`config.mk`:
```
export PLATFORM = asap7
export DESIGN_NAME = pipeline_hazard_sequencer
export DESIGN_NICKNAME = d
export VERILOG_FILES = /design/src/rtl/pipeline_ctrl_pkg.sv /design/src/rtl/pipeline_hazard_sequencer_hazard_detect.sv /design/src/rtl/pipeline_hazard_sequencer.sv
export SDC_FILE = /design/constraint.sdc
export NUM_CORES = 1
export LEC_CHECK = 0
export BUFFER_PORTS_ARGS = -buffer_cell BUFx2_ASAP7_75t_R
export CAP_MARGIN = 30
export CORE_ASPECT_RATIO = 0.8
export CORE_UTILIZATION = 40
export CORNER = WC
export DETAILED_ROUTE_END_ITERATION = 8
export GPL_TIMING_DRIVEN = 0
export PLACE_DENSITY = 0.75
export SLEW_MARGIN = 20
export SYNTH_ARGS = -nofsm -noshare
export SYNTH_HDL_FRONTEND = slang
export SYNTH_SLANG_ARGS = --single-unit
export TNS_END_PERCENT = 1
```
`constraint.sdc`:
```
# times in ps, capacitances in fF
create_clock -name clock -period 880 [get_ports clock]
set_clock_uncertainty 15 [all_clocks]
set_input_delay 176 -clock clock [delete_from_list [all_inputs] [get_ports clock]]
set_output_delay 176 -clock clock [all_outputs]
set_load 1 [all_outputs]
```
`src/rtl/pipeline_ctrl_pkg.sv`:
```
// Shared encodings for the pipeline stall/flush controller: state codes,
// register-index width, the XZR index and a saturating counter helper.
package pipeline_ctrl_pkg;

  localparam int REG_IDX_W  = 5;
  localparam int PERF_CNT_W = 32;

  localparam logic [REG_IDX_W-1:0] REG_ZERO = 5'd31;

  typedef enum logic [1:0] {
    ST_BOOT     = 2'd0,
    ST_RUN      = 2'd1,
    ST_MEM_WAIT = 2'd2,
    ST_HALT     = 2'd3
  } ctrl_state_e;

  function automatic logic [PERF_CNT_W-1:0] sat_inc(input logic [PERF_CNT_W-1:0] value);
    return (value == '1) ? value : value + PERF_CNT_W'(1);
  endfunction

endpackage

```
`src/rtl/pipeline_hazard_sequencer_hazard_detect.sv`:
```
// Combinational load-use detector: an LDUR in EX whose destination is read by
// the instruction in ID. XZR is never a hazard source.
module hazard_detect
  import pipeline_ctrl_pkg::*;
(
  input  logic [REG_IDX_W-1:0] id_rn_i,
  input  logic [REG_IDX_W-1:0] id_rm_i,
  input  logic                 id_uses_rm_i,
  input  logic [REG_IDX_W-1:0] ex_rd_i,
  input  logic                 ex_mem_read_i,
  output logic                 load_use_o
);

  logic rnMatch;
  logic rmMatch;

  assign rnMatch    = (ex_rd_i == id_rn_i);
  assign rmMatch    = id_uses_rm_i && (ex_rd_i == id_rm_i);
  assign load_use_o = ex_mem_read_i && (ex_rd_i != REG_ZERO) && (rnMatch || rmMatch);

endmodule

```
`src/rtl/pipeline_hazard_sequencer.sv`:
```
// Central stall/flush sequencer for the 5-stage core. Defining
// PIPELINE_PERF_COUNTERS_EN makes stall_count/flush_count live counters.
module pipeline_hazard_sequencer
  import pipeline_ctrl_pkg::*;
#(
  parameter int unsigned BOOT_CYCLES = 2,
  parameter int unsigned MEM_TIMEOUT = 16
) (
  input  logic                  clock,
  input  logic                  reset,
  input  logic [REG_IDX_W-1:0]  id_rn,
  input  logic [REG_IDX_W-1:0]  id_rm,
  input  logic                  id_uses_rm,
  input  logic [REG_IDX_W-1:0]  ex_rd,
  input  logic                  ex_mem_read,
  input  logic                  branch_taken,
  input  logic                  dmem_req,
  input  logic                  dmem_ready,
  output logic                  pc_write,
  output logic                  ifid_write,
  output logic                  idex_write,
  output logic                  exmem_write,
  output logic                  ifid_flush,
  output logic                  idex_flush,
  output logic                  exmem_flush,
  output logic                  halted,
  output logic [1:0]            ctrl_state,
  output logic [PERF_CNT_W-1:0] stall_count,
  output logic [PERF_CNT_W-1:0] flush_count
);

  localparam int BOOT_W = (BOOT_CYCLES > 0) ? $clog2(BOOT_CYCLES + 1) : 1;
  localparam int WAIT_W = (MEM_TIMEOUT > 1) ? $clog2(MEM_TIMEOUT + 1) : 1;
  localparam logic [BOOT_W-1:0] BOOT_LAST = BOOT_W'(BOOT_CYCLES);
  localparam logic [WAIT_W-1:0] WAIT_LAST = WAIT_W'(MEM_TIMEOUT - 1);

  ctrl_state_e       state_q, state_d;
  logic [BOOT_W-1:0] boot_cnt_q, boot_cnt_d;
  logic [WAIT_W-1:0] wait_cnt_q, wait_cnt_d;
  logic              lu_bubble_q, lu_bubble_d;

  logic loadUse;
  logic luStall;
  logic memMiss;

  hazard_detect u_hazard_detect (
    .id_rn_i       (id_rn),
    .id_rm_i       (id_rm),
    .id_uses_rm_i  (id_uses_rm),
    .ex_rd_i       (ex_rd),
    .ex_mem_read_i (ex_mem_read),
    .load_use_o    (loadUse)
  );

  // A bubble was just inserted for this load, so the same hazard must not stall twice.
  assign luStall = loadUse && !lu_bubble_q;
  assign memMiss = dmem_req && !dmem_ready;

  always_ff @(posedge clock or negedge reset) begin
    if (!reset) begin
      state_q     <= ST_BOOT;
      boot_cnt_q  <= '0;
      wait_cnt_q  <= '0;
      lu_bubble_q <= 1'b0;
    end else begin
      state_q     <= state_d;
      boot_cnt_q  <= boot_cnt_d;
      wait_cnt_q  <= wait_cnt_d;
      lu_bubble_q <= lu_bubble_d;
    end
  end

  always_comb begin
    state_d     = state_q;
    boot_cnt_d  = boot_cnt_q;
    wait_cnt_d  = wait_cnt_q;
    lu_bubble_d = 1'b0;
    unique case (state_q)
      ST_BOOT: begin
        if (boot_cnt_q == BOOT_LAST) begin
          state_d = ST_RUN;
        end else begin
          boot_cnt_d = boot_cnt_q + BOOT_W'(1);
        end
      end
      ST_RUN: begin
        // A taken branch flushes the instruction that owns any pending access.
        if (branch_taken) begin
          state_d = ST_RUN;
        end else if (memMiss) begin
          state_d    = ST_MEM_WAIT;
          wait_cnt_d = WAIT_W'(1);
        end else if (luStall) begin
          lu_bubble_d = 1'b1;
        end
      end
      ST_MEM_WAIT: begin
        if (dmem_ready) begin
          state_d    = ST_RUN;
          wait_cnt_d = '0;
        end else begin
          wait_cnt_d = wait_cnt_q + WAIT_W'(1);
          if (wait_cnt_q == WAIT_LAST) begin
            state_d = ST_HALT;
          end
        end
      end
      ST_HALT: begin
        state_d = ST_HALT;
      end
      default: begin
        state_d = ST_BOOT;
      end
    endcase
  end

  always_comb begin
    pc_write    = 1'b0;
    ifid_write  = 1'b0;
    idex_write  = 1'b0;
    exmem_write = 1'b0;
    ifid_flush  = 1'b0;
    idex_flush  = 1'b0;
    exmem_flush = 1'b0;
    unique case (state_q)
      ST_BOOT: begin
        ifid_flush  = 1'b1;
        idex_flush  = 1'b1;
        exmem_flush = 1'b1;
      end
      ST_RUN: begin
        pc_write    = 1'b1;
        ifid_write  = 1'b1;
        idex_write  = 1'b1;
        exmem_write = 1'b1;
        if (branch_taken) begin
          ifid_flush  = 1'b1;
          idex_flush  = 1'b1;
          exmem_flush = 1'b1;
        end else if (memMiss) begin
          pc_write    = 1'b0;
          ifid_write  = 1'b0;
          idex_write  = 1'b0;
          exmem_write = 1'b0;
        end else if (luStall) begin
          pc_write   = 1'b0;
          ifid_write = 1'b0;
          idex_flush = 1'b1;
        end
      end
      default: begin
      end
    endcase
  end

  assign halted     = (state_q == ST_HALT);
  assign ctrl_state = state_q;

`ifdef PIPELINE_PERF_COUNTERS_EN
  logic                  stallEvent;
  logic                  flushEvent;
  logic [PERF_CNT_W-1:0] stall_cnt_q, stall_cnt_d;
  logic [PERF_CNT_W-1:0] flush_cnt_q, flush_cnt_d;

  // Wait states count only while memory is still not ready.
  assign stallEvent = ((state_q == ST_RUN) && !branch_taken && (memMiss || luStall)) ||
                      ((state_q == ST_MEM_WAIT) && !dmem_ready);
  assign flushEvent = (state_q == ST_RUN) && branch_taken;

  assign stall_cnt_d = stallEvent ? sat_inc(stall_cnt_q) : stall_cnt_q;
  assign flush_cnt_d = flushEvent ? sat_inc(flush_cnt_q) : flush_cnt_q;

  always_ff @(posedge clock or negedge reset) begin
    if (!reset) begin
      stall_cnt_q <= '0;
      flush_cnt_q <= '0;
    end else begin
      stall_cnt_q <= stall_cnt_d;
      flush_cnt_q <= flush_cnt_d;
    end
  end

  assign stall_count = stall_cnt_q;
  assign flush_count = flush_cnt_q;
`else
  assign stall_count = '0;
  assign flush_count = '0;
`endif

endmodule

```
==> results of run 1 <==
[cell families after synthesis]
family          count (synthesis)  share of synthesized area
buf+inv                        84                      0.345
simple gates                   29                      0.174
compound gates                 27                      0.175
flops                          10                      0.224
xor+xnor                        8                     0.0759
other cells                     2                    0.00518
[layout by cell type, fill, tap and decap left out, types with 2 or more instances in the layout]
master,n
OR4x1,2
AND3x1,4
AND2x2,2
AOI21x1,3
INVx2,3
TIEHIx1,10
DFFASRHQNx1,10
OA21x2,5
NOR2x1,5
AO21x2,2
XNOR2x2,8
AO21x1,8
OR3x1,2
OAI21x1,3
AND4x1,4
TIELOx1,64
BUFx2,103
OR2x2,2
AND5x1,2
NAND2x1,4
INVx1,11
[worst min-delay path by stage]
stage	slack, ps	endpoint	cells after the start	start
2_1_floorplan	75	wait_cnt_q[3]	1	wait_cnt_q[3]
3_3_place_gp	79	wait_cnt_q[3]	1	wait_cnt_q[3]
3_5_place_dp	82	wait_cnt_q[3]	1	wait_cnt_q[3]
4_1_cts	82	wait_cnt_q[3]	1	wait_cnt_q[3]
5_1_grt	86	wait_cnt_q[3]	1	wait_cnt_q[3]
6_report	81	wait_cnt_q[3]	1	wait_cnt_q[3]
[state kept, by name (all words and copies together), names as in the netlist]
name / flops
ctrl_state: 2
lu_bubble_q: 1
boot_cnt_q: 2
wait_cnt_q: 5
[power groups by stage]
stage | combinational, mW | sequential, mW | clock, mW
2_1_floorplan | 0.0378 | 0.0202 | 0
3_3_place_gp | 0.0477 | 0.0208 | 0
3_5_place_dp | 0.0479 | 0.0210 | 0
4_1_cts | 0.0481 | 0.0207 | 0.00613
5_1_grt | 0.0511 | 0.0211 | 0.00666
6_report | 0.0481 | 0.0207 | 0.00602
[routing by layer]
metal | routed length [microns] | up-vias
M1 | - | 596
M2 | 121 | 647
M3 | 150 | 117
M4 | 41 | 68
M5 | 49 | 0
M6 | 0 | 0
M7 | 0 | -
[through the flow]
step            util  hold slack, ps
2_1_floorplan      -            74.6
3_3_place_gp   0.574            79.5
3_5_place_dp   0.574            82.1
4_1_cts        0.579            81.7
5_1_grt        0.579            86.1
6_report       0.579            80.6
[cell type report]
class / instances / area (sq um)
plain buffers: 70 / 5.18
clock buffers: 3 / 0.219
fillers: 276 / 17.3
tie cells: 74 / 3.24
multi-input cells: 64 / 7.19
repair buffers: 31 / 2.26
well taps: 42 / 1.22
inverters: 14 / 0.656
flip-flops and latches: 10 / 3.79
==> metrics.txt, run 1 <==
dpl cells 305; cell area after synthesis 16.9 sq um; root buffer cell BUFx2; Comb power frac 0.643; GRT busiest layer M2; Crit-path slowest cell OA211x2; crit path max fanout 4; Setup crit start kind input port; routed wire length 364 microns; worst reg2reg path startpoint wait_cnt_q[0]; sequential share of power 0.277; relative max-transition margin 0.694; Slew Limit Fails 0; Power Dens Cells 3150 nW/um^2; # port buffers 31; synth warn 1; share of cells above drive strength 1 0.489; DR vias/cell 4.64; CP peak stage delay 51 ps; first-pass GRT wire length 580 microns; r2r worst-path depth 4; Die Wd 9.27 microns; non-filler cells, final 308; most common cell in the netlist BUFx2; Seq/Total Area, Yosys 0.224; CP Class input port to output pin; synth top area cells BUFx2 (30%), DFFASRHQNx1 (22%), XNOR2x2 (7.6%); Final Setup Violations 0; count of cell types in the netlist 30; Resize count post-CTS 0; Max H-tree Level 1; M3 usage 0.112; synthesized area per cell 0.106 sq um; setup TNS 0 ps; Final min period 631 ps; max cap viols 0; die area 72.4 sq um; RSZ-0062 raised after global routing false; detailed-router iteration count before antenna repair 2; die height 7.81 microns; pin count of the biggest net entering global routing 11; worst slew pin tran 98.0 ps; gr ovfl total 0; Most used DFF post-synth DFFASRHQNx1; sw frac 0.403; total power 74.8 uW; global placement routability congestion 0.492; post-DP HPWL 330 microns; commonest cells in the netlist BUFx2 (69), INVx1 (11), DFFASRHQNx1 (10); Clk pwr share 0.080; GRT M4 Usage 0.0406; CP Capture Type output pin; Worst EP arrival 440 ps; hold_buf cts 0; Final nets 290; placed cell areas 23.5 sq um; clock latency on the worst-skew pair 57 ps; CP delay by family, top buffers and inverters; Final Cell Area 23.8 sq um; vias in the first global route 1396; core area 41.0 sq um; Yosys reg bits 10; Max Fclk 1590 MHz; GRT Overall Usage 0.0625; first-iteration detailed-routing DRC count 30; Area Overhead vs Synth 40.6%; cell repeated most along the worst path BUFx2; Syn Inst Count 160; Initial Util 0.412; worst vdd ir 0.00110 V; total inserted antenna cells 0; clk sinks 10; drt wl/cell 1.18 microns; FP Rows 21; Final WS setup 249 ps; I/O pin count 96; endpoints failing hold 0; share of the synthesized area in the top cell type 0.298; status completed; CP required 689 ps; pre-CTS WS 250 ps; clk buf depth 2; reg2reg setup slack 511 ps; R2R Path End ctrl_state[0]; largest area contributor in the netlist BUFx2; GRT M2 Usage 0.120; DRC 0; HP Class flip-flop to flip-flop; CTS tree built; crit path from dmem_ready; Critical Path, Cell by Cell BUFx2 > INVx1 > NAND2x1 > OA211x2 > BUFx2 > INVx1 > AOI21x1 > BUFx2 > BUFx2; Buf+Inv Stages, Crit Path 6; Num CTS Buffers 3; period utilisation layout 0.716; Post-CTS Setup Inserts 0; Critical Path Sink pc_write; WP depth 9; Switch Pwr 30.2 uW; post-route ant nets 0; Worst-path clk slew 28 ps; cell leakage power 295 nW; ys async rst share 1.00; internal power 44.4 uW; via count 1428
Note: power is estimated with default switching activity, not from simulation.
==> inputs of run 2 (changes only) <==
Settings changed: CORE_UTILIZATION 40 to 39, PLACE_DENSITY 0.75 to 0.77.
Clock period 880 ps to 570 ps, I/O delays scaled along.
==> run 2 against run 1 <==
Via count up 2.6%. Global-route usage hardly changed. Clock power up 54%. Final area unchanged. Register-to-register slack got worse by 310 ps. Wire length grew 2.7%. Sequential power grew 54%. Cell count did not move. Combinational power up 55%. Power is 55% higher. Core utilization is 0.43 points lower. First-iteration DRC count shrank 80%.
==> metrics.txt, run 2 (synthesis results as in run 1) <==
crit path max fanout 9 (+5); routed wire length 374 microns (+2.7%); Initial Util 0.409 (-0.00305); most common cell after layout, fill and taps aside BUFx2; relative max-transition margin 0.711 (+0.0169); Max Fclk 1940 MHz; Worst-path clk slew 28 ps (about the same); I/O pin count 96 (unchanged); Post-CTS Setup Inserts 0 (unchanged); total inserted antenna cells 0 (unchanged); CP required 441 ps (-248 ps); GRT Overall Usage 0.0625 (about the same); pin count of the biggest net entering global routing 11 (unchanged); gr ovfl total 0 (unchanged); Final Core Density 0.575 (-0.00429); worst reg2reg path startpoint wait_cnt_q[0]; die area 73.8 sq um (+2.0%); post-route ant nets 0 (unchanged); Power Dens Cells 4870 nW/um^2 (+55%); worst slew pin tran 92.6 ps (-5.40 ps); period utilisation layout 0.906; crit path from ctrl_state[0]; core area 41.3 sq um (+0.75%); Final min period 517 ps; first-iteration detailed-routing DRC count 6 (-80%); CP Class flip-flop to output pin; Slew Limit Fails 0 (unchanged); share of cells above drive strength 1 0.489 (unchanged); cell leakage power 295 nW (unchanged); setup TNS 0 ps (unchanged); DRC 0 (unchanged); # port buffers 31 (unchanged); Final Setup Violations 0 (unchanged); status completed; Area Overhead vs Synth 40.6% (unchanged); Setup crit start kind flip-flop; HP Class input port to async pin; clk sinks 10 (unchanged); clock latency on the worst-skew pair 57 ps (about the same); max cap viols 0 (unchanged); worst vdd ir 0.00154 V (+40%); Max H-tree Level 1 (unchanged); post-DP HPWL 341 microns (+3.4%); clk buf depth 2 (unchanged); global placement routability congestion 0.515 (+4.7%); CP Capture Type output pin; drt wl/cell 1.21 microns (+2.7%); RSZ-0062 raised after global routing false; root buffer cell BUFx2; first-pass GRT wire length 581 microns (+0.17%); detailed-router iteration count before antenna repair 3 (+1); most frequent cells in the layout BUFx2 (103), TIELOx1 (64), INVx1 (11); vias in the first global route 1423 (+1.9%); CTS tree built; via count 1465 (+2.6%); Largest Register wait_cnt_q; Resize count post-CTS 0 (unchanged); Final nets 290 (unchanged); max FFs per register 5 (unchanged); FP Rows 21 (unchanged); die height 7.89 microns (+0.95%); Worst EP arrival 388 ps (-52 ps); DR vias/cell 4.76 (+2.6%); Num CTS Buffers 3 (unchanged); hold_buf cts 0 (unchanged); endpoints failing hold 0 (unchanged); Die Wd 9.36 microns (+1.0%)
run 2: cell type report:
cell class	instances	area [sq um]
plain buffers	70	5.18
clock buffers	3	0.219
fillers	256	17.6
inverters	14	0.656
multi-input cells	64	7.19
flip-flops and latches	10	3.79
well taps	42	1.22
tie cells	74	3.24
repair buffers	31	2.26
run 2: worst max-delay path, stage by stage, from the launching register on:
cell and delay (ps):
DFFASRHQNx1 89, BUFx6f 38, INVx2 18, OA211x2 54, BUFx2 35, INVx1 18
AOI21x1 17, BUFx2 31, BUFx2 30
run 2: path summary, 6_finish.rpt:
path	end	slack, ps	cells past startpoint
max reg2reg	ctrl_state[0]	204	4
min reg2reg	wait_cnt_q[3]	82	1
min	lu_bubble_q	39	1
min in group clock	lu_bubble_q	81	2
max in group asynchronous	ctrl_state[0]	477	1
max	pc_write	53	8
run 2: stage by stage:
step                instance area, sq um  std cells  power (mW)  worst slack, ps  hold WS [ps]
floorplan                           20.0        232      0.0894              130          70.8
global placement                    23.5        305       0.106             65.2          79.4
detailed placement                  23.5        305       0.107             61.5          82.3
CTS                                 23.8        308       0.116             51.7          40.0
global route                        23.8        308       0.122             36.0          35.9
finish                              23.8        308       0.116             53.5          38.6
run 2: where the power goes:
group,total (mW),switching [mW],internal [mW]
registers,0.0319,0.00743,0.0244
clock network,0.00926,0.00505,0.00420
logic,0.0745,0.0344,0.0399
run 2: routing by layer:
| layer | up-vias | wire length (microns) | share of wire | GRT usage |
|---|---|---|---|---|
| M7 | - | 0 | 0 | 0 |
| M6 | 0 | 0 | 0 | 0 |
| M5 | 0 | 62 | 0.17 | 0.0496 |
| M4 | 78 | 42 | 0.11 | 0.0423 |
| M3 | 127 | 157 | 0.42 | 0.118 |
| M2 | 664 | 111 | 0.30 | 0.103 |
| M1 | 596 | - | - | - |
==> inputs of run 3 (changes only) <==
==> constraint.sdc (replaced) <==
# times in ps, capacitances in fF
create_clock -name clock -period 470 [get_ports clock]
set_clock_uncertainty 15 [all_clocks]
set_input_delay 23.5 -clock clock [delete_from_list [all_inputs] [get_ports clock]]
set_output_delay 23.5 -clock clock [all_outputs]
set_load 1 [all_outputs]
==> run 3 against run 2 <==
Count of clock-buffer cells in the layout stayed put. Non-clock buffer count rose by 5. Final area increased by 1.5%. Register-to-register slack got worse by 100 ps. Worst hold slack worse by 23 ps. First-iteration DRC count down 67%. Critical endpoint unchanged.
==> metrics.txt, run 3 (synthesis results as in run 1) <==
RSZ-0062 raised after global routing false; detailed-router iteration count before antenna repair 3 (unchanged); share of cells above drive strength 1 0.498 (+0.00943); DRC 0 (unchanged); Initial Util 0.409 (unchanged); root buffer cell BUFx2; worst slew pin tran 93.1 ps (+0.477 ps); worst vdd ir 0.00187 V (+22%); global placement routability congestion 0.515 (unchanged); Max H-tree Level 1 (unchanged); setup TNS 0 ps (unchanged); CP peak stage delay 89 ps (about the same); Num CTS Buffers 3 (unchanged); period utilisation layout 0.906; clk sinks 10 (unchanged); die area 73.8 sq um (unchanged); via count 1479 (+0.96%); Critical Path, Cell by Cell BUFx6f > INVx2 > OA211x2 > BUFx2 > INVx1 > AOI21x1 > BUFx2 > BUFx2; Register Area 3.79 sq um (unchanged); DR vias/cell 4.73 (-0.66%); Final Cell Area 24.1 sq um (+1.5%); placed cell areas 23.5 sq um (unchanged); routed wire length 375 microns (+0.27%); pre-CTS WS 106 ps (+44.7 ps); total inserted antenna cells 0 (unchanged); Worst EP arrival 387 ps (about the same); cell repeated most along the worst path BUFx2; dpl cells 305 (unchanged); status completed; Resize count post-CTS 0 (unchanged); I/O pin count 96 (unchanged); Final Core Density 0.583 (+0.00882); most frequent cells in the layout BUFx2 (108), TIELOx1 (64), INVx1 (11); fill cell count 257 (+0.39%); multi-input logic area 7.19 sq um (unchanged); Final min period 426 ps; post-route ant nets 0 (unchanged); crit path max fanout 9 (unchanged); Power Dens Cells 5840 nW/um^2 (+20%); Worst-path clk slew 29 ps (about the same); Hold Slack 15.8 ps (-22.8 ps); Max Fclk 2350 MHz; pin count of the biggest net entering global routing 11 (unchanged); clk buf depth 2 (unchanged); CP required 432 ps (-10 ps); HP Class input port to flip-flop; GRT Overall Usage 0.0635 (+0.000996); CP delay by family, top buffers and inverters; CP Capture Type output pin; endpoints failing hold 0 (unchanged); vias in the first global route 1456 (+2.3%); # port buffers 31 (unchanged); Slew Limit Fails 0 (unchanged); first-pass GRT wire length 593 microns (+2.1%); Final Setup Violations 0 (unchanged); Setup crit start kind flip-flop; cell leakage power 300 nW (+1.6%); non-filler cells, final 313 (+1.6%); max cap viols 0 (unchanged); drt wl/cell 1.20 microns (-1.3%); CTS tree built; Final nets 295 (+1.7%); first-iteration detailed-routing DRC count 2 (-4); relative max-transition margin 0.709 (-0.00149); Die Wd 9.36 microns (unchanged); FP Rows 21 (unchanged); die height 7.89 microns (unchanged); Largest Register wait_cnt_q; most common cell after layout, fill and taps aside BUFx2; Post-CTS Setup Inserts 0 (unchanged); clock latency on the worst-skew pair 58 ps (about the same); gr ovfl total 0 (unchanged); core area 41.3 sq um (unchanged); Buf+Inv Stages, Crit Path 6 (unchanged); max FFs per register 5 (unchanged); total power 141 uW (+22%); Crit-path slowest cell DFFASRHQNx1; post-DP HPWL 341 microns (unchanged); Area Overhead vs Synth 42.7%; Final WS setup 44.2 ps (-9.29 ps); CP Class flip-flop to output pin
[run 3: cell type report]
type / instances / share of cell area
plain buffers: 70 / 0.215
clock buffers: 3 / 0.00907
inverters: 14 / 0.0272
multi-input cells: 64 / 0.298
flip-flops and latches: 10 / 0.157
well taps: 42 / 0.0508
tie cells: 74 / 0.134
repair buffers: 36 / 0.109
[run 3: where the power goes]
group / switching (mW) / internal [mW]
clock network: 0.00619 / 0.00510
registers: 0.00904 / 0.0296
logic: 0.0418 / 0.0488
total: 0.0571 / 0.0835
[run 3: tightest hold or removal path, cell delays in order]
cell and delay (ps):
BUFx2 23, BUFx2 30, AND5x2 37
[run 3: metal layers]
layer | wire length (microns) | global-route usage | part of all wire
M2 | 110 | 0.105 | 0.29
M3 | 157 | 0.120 | 0.42
M4 | 44 | 0.0418 | 0.12
M5 | 63 | 0.0514 | 0.17
M6 | 0 | 0 | 0
M7 | 0 | 0 | 0
[run 3: what timing repair did]
| item | 4_1_cts | 5_1_grt |
|---|---|---|
| endpoints found under the setup margin | 0 | 0 |
| endpoints found under the hold margin | 12 | 0 |
| hold buffers | 5 | 0 |
[run 3: final timing paths]
kind                          startpoint             to  slack [ps]  depth (start not counted)
max reg2reg                wait_cnt_q[0]  ctrl_state[0]         103                          4
min reg2reg                wait_cnt_q[3]  wait_cnt_q[3]          81                          1
max in group asynchronous          reset  ctrl_state[0]         397                          4
min                          ex_mem_read    lu_bubble_q          16                          3
min in group asynchronous          reset    lu_bubble_q          16                          4
max                        ctrl_state[0]       pc_write          44                          8
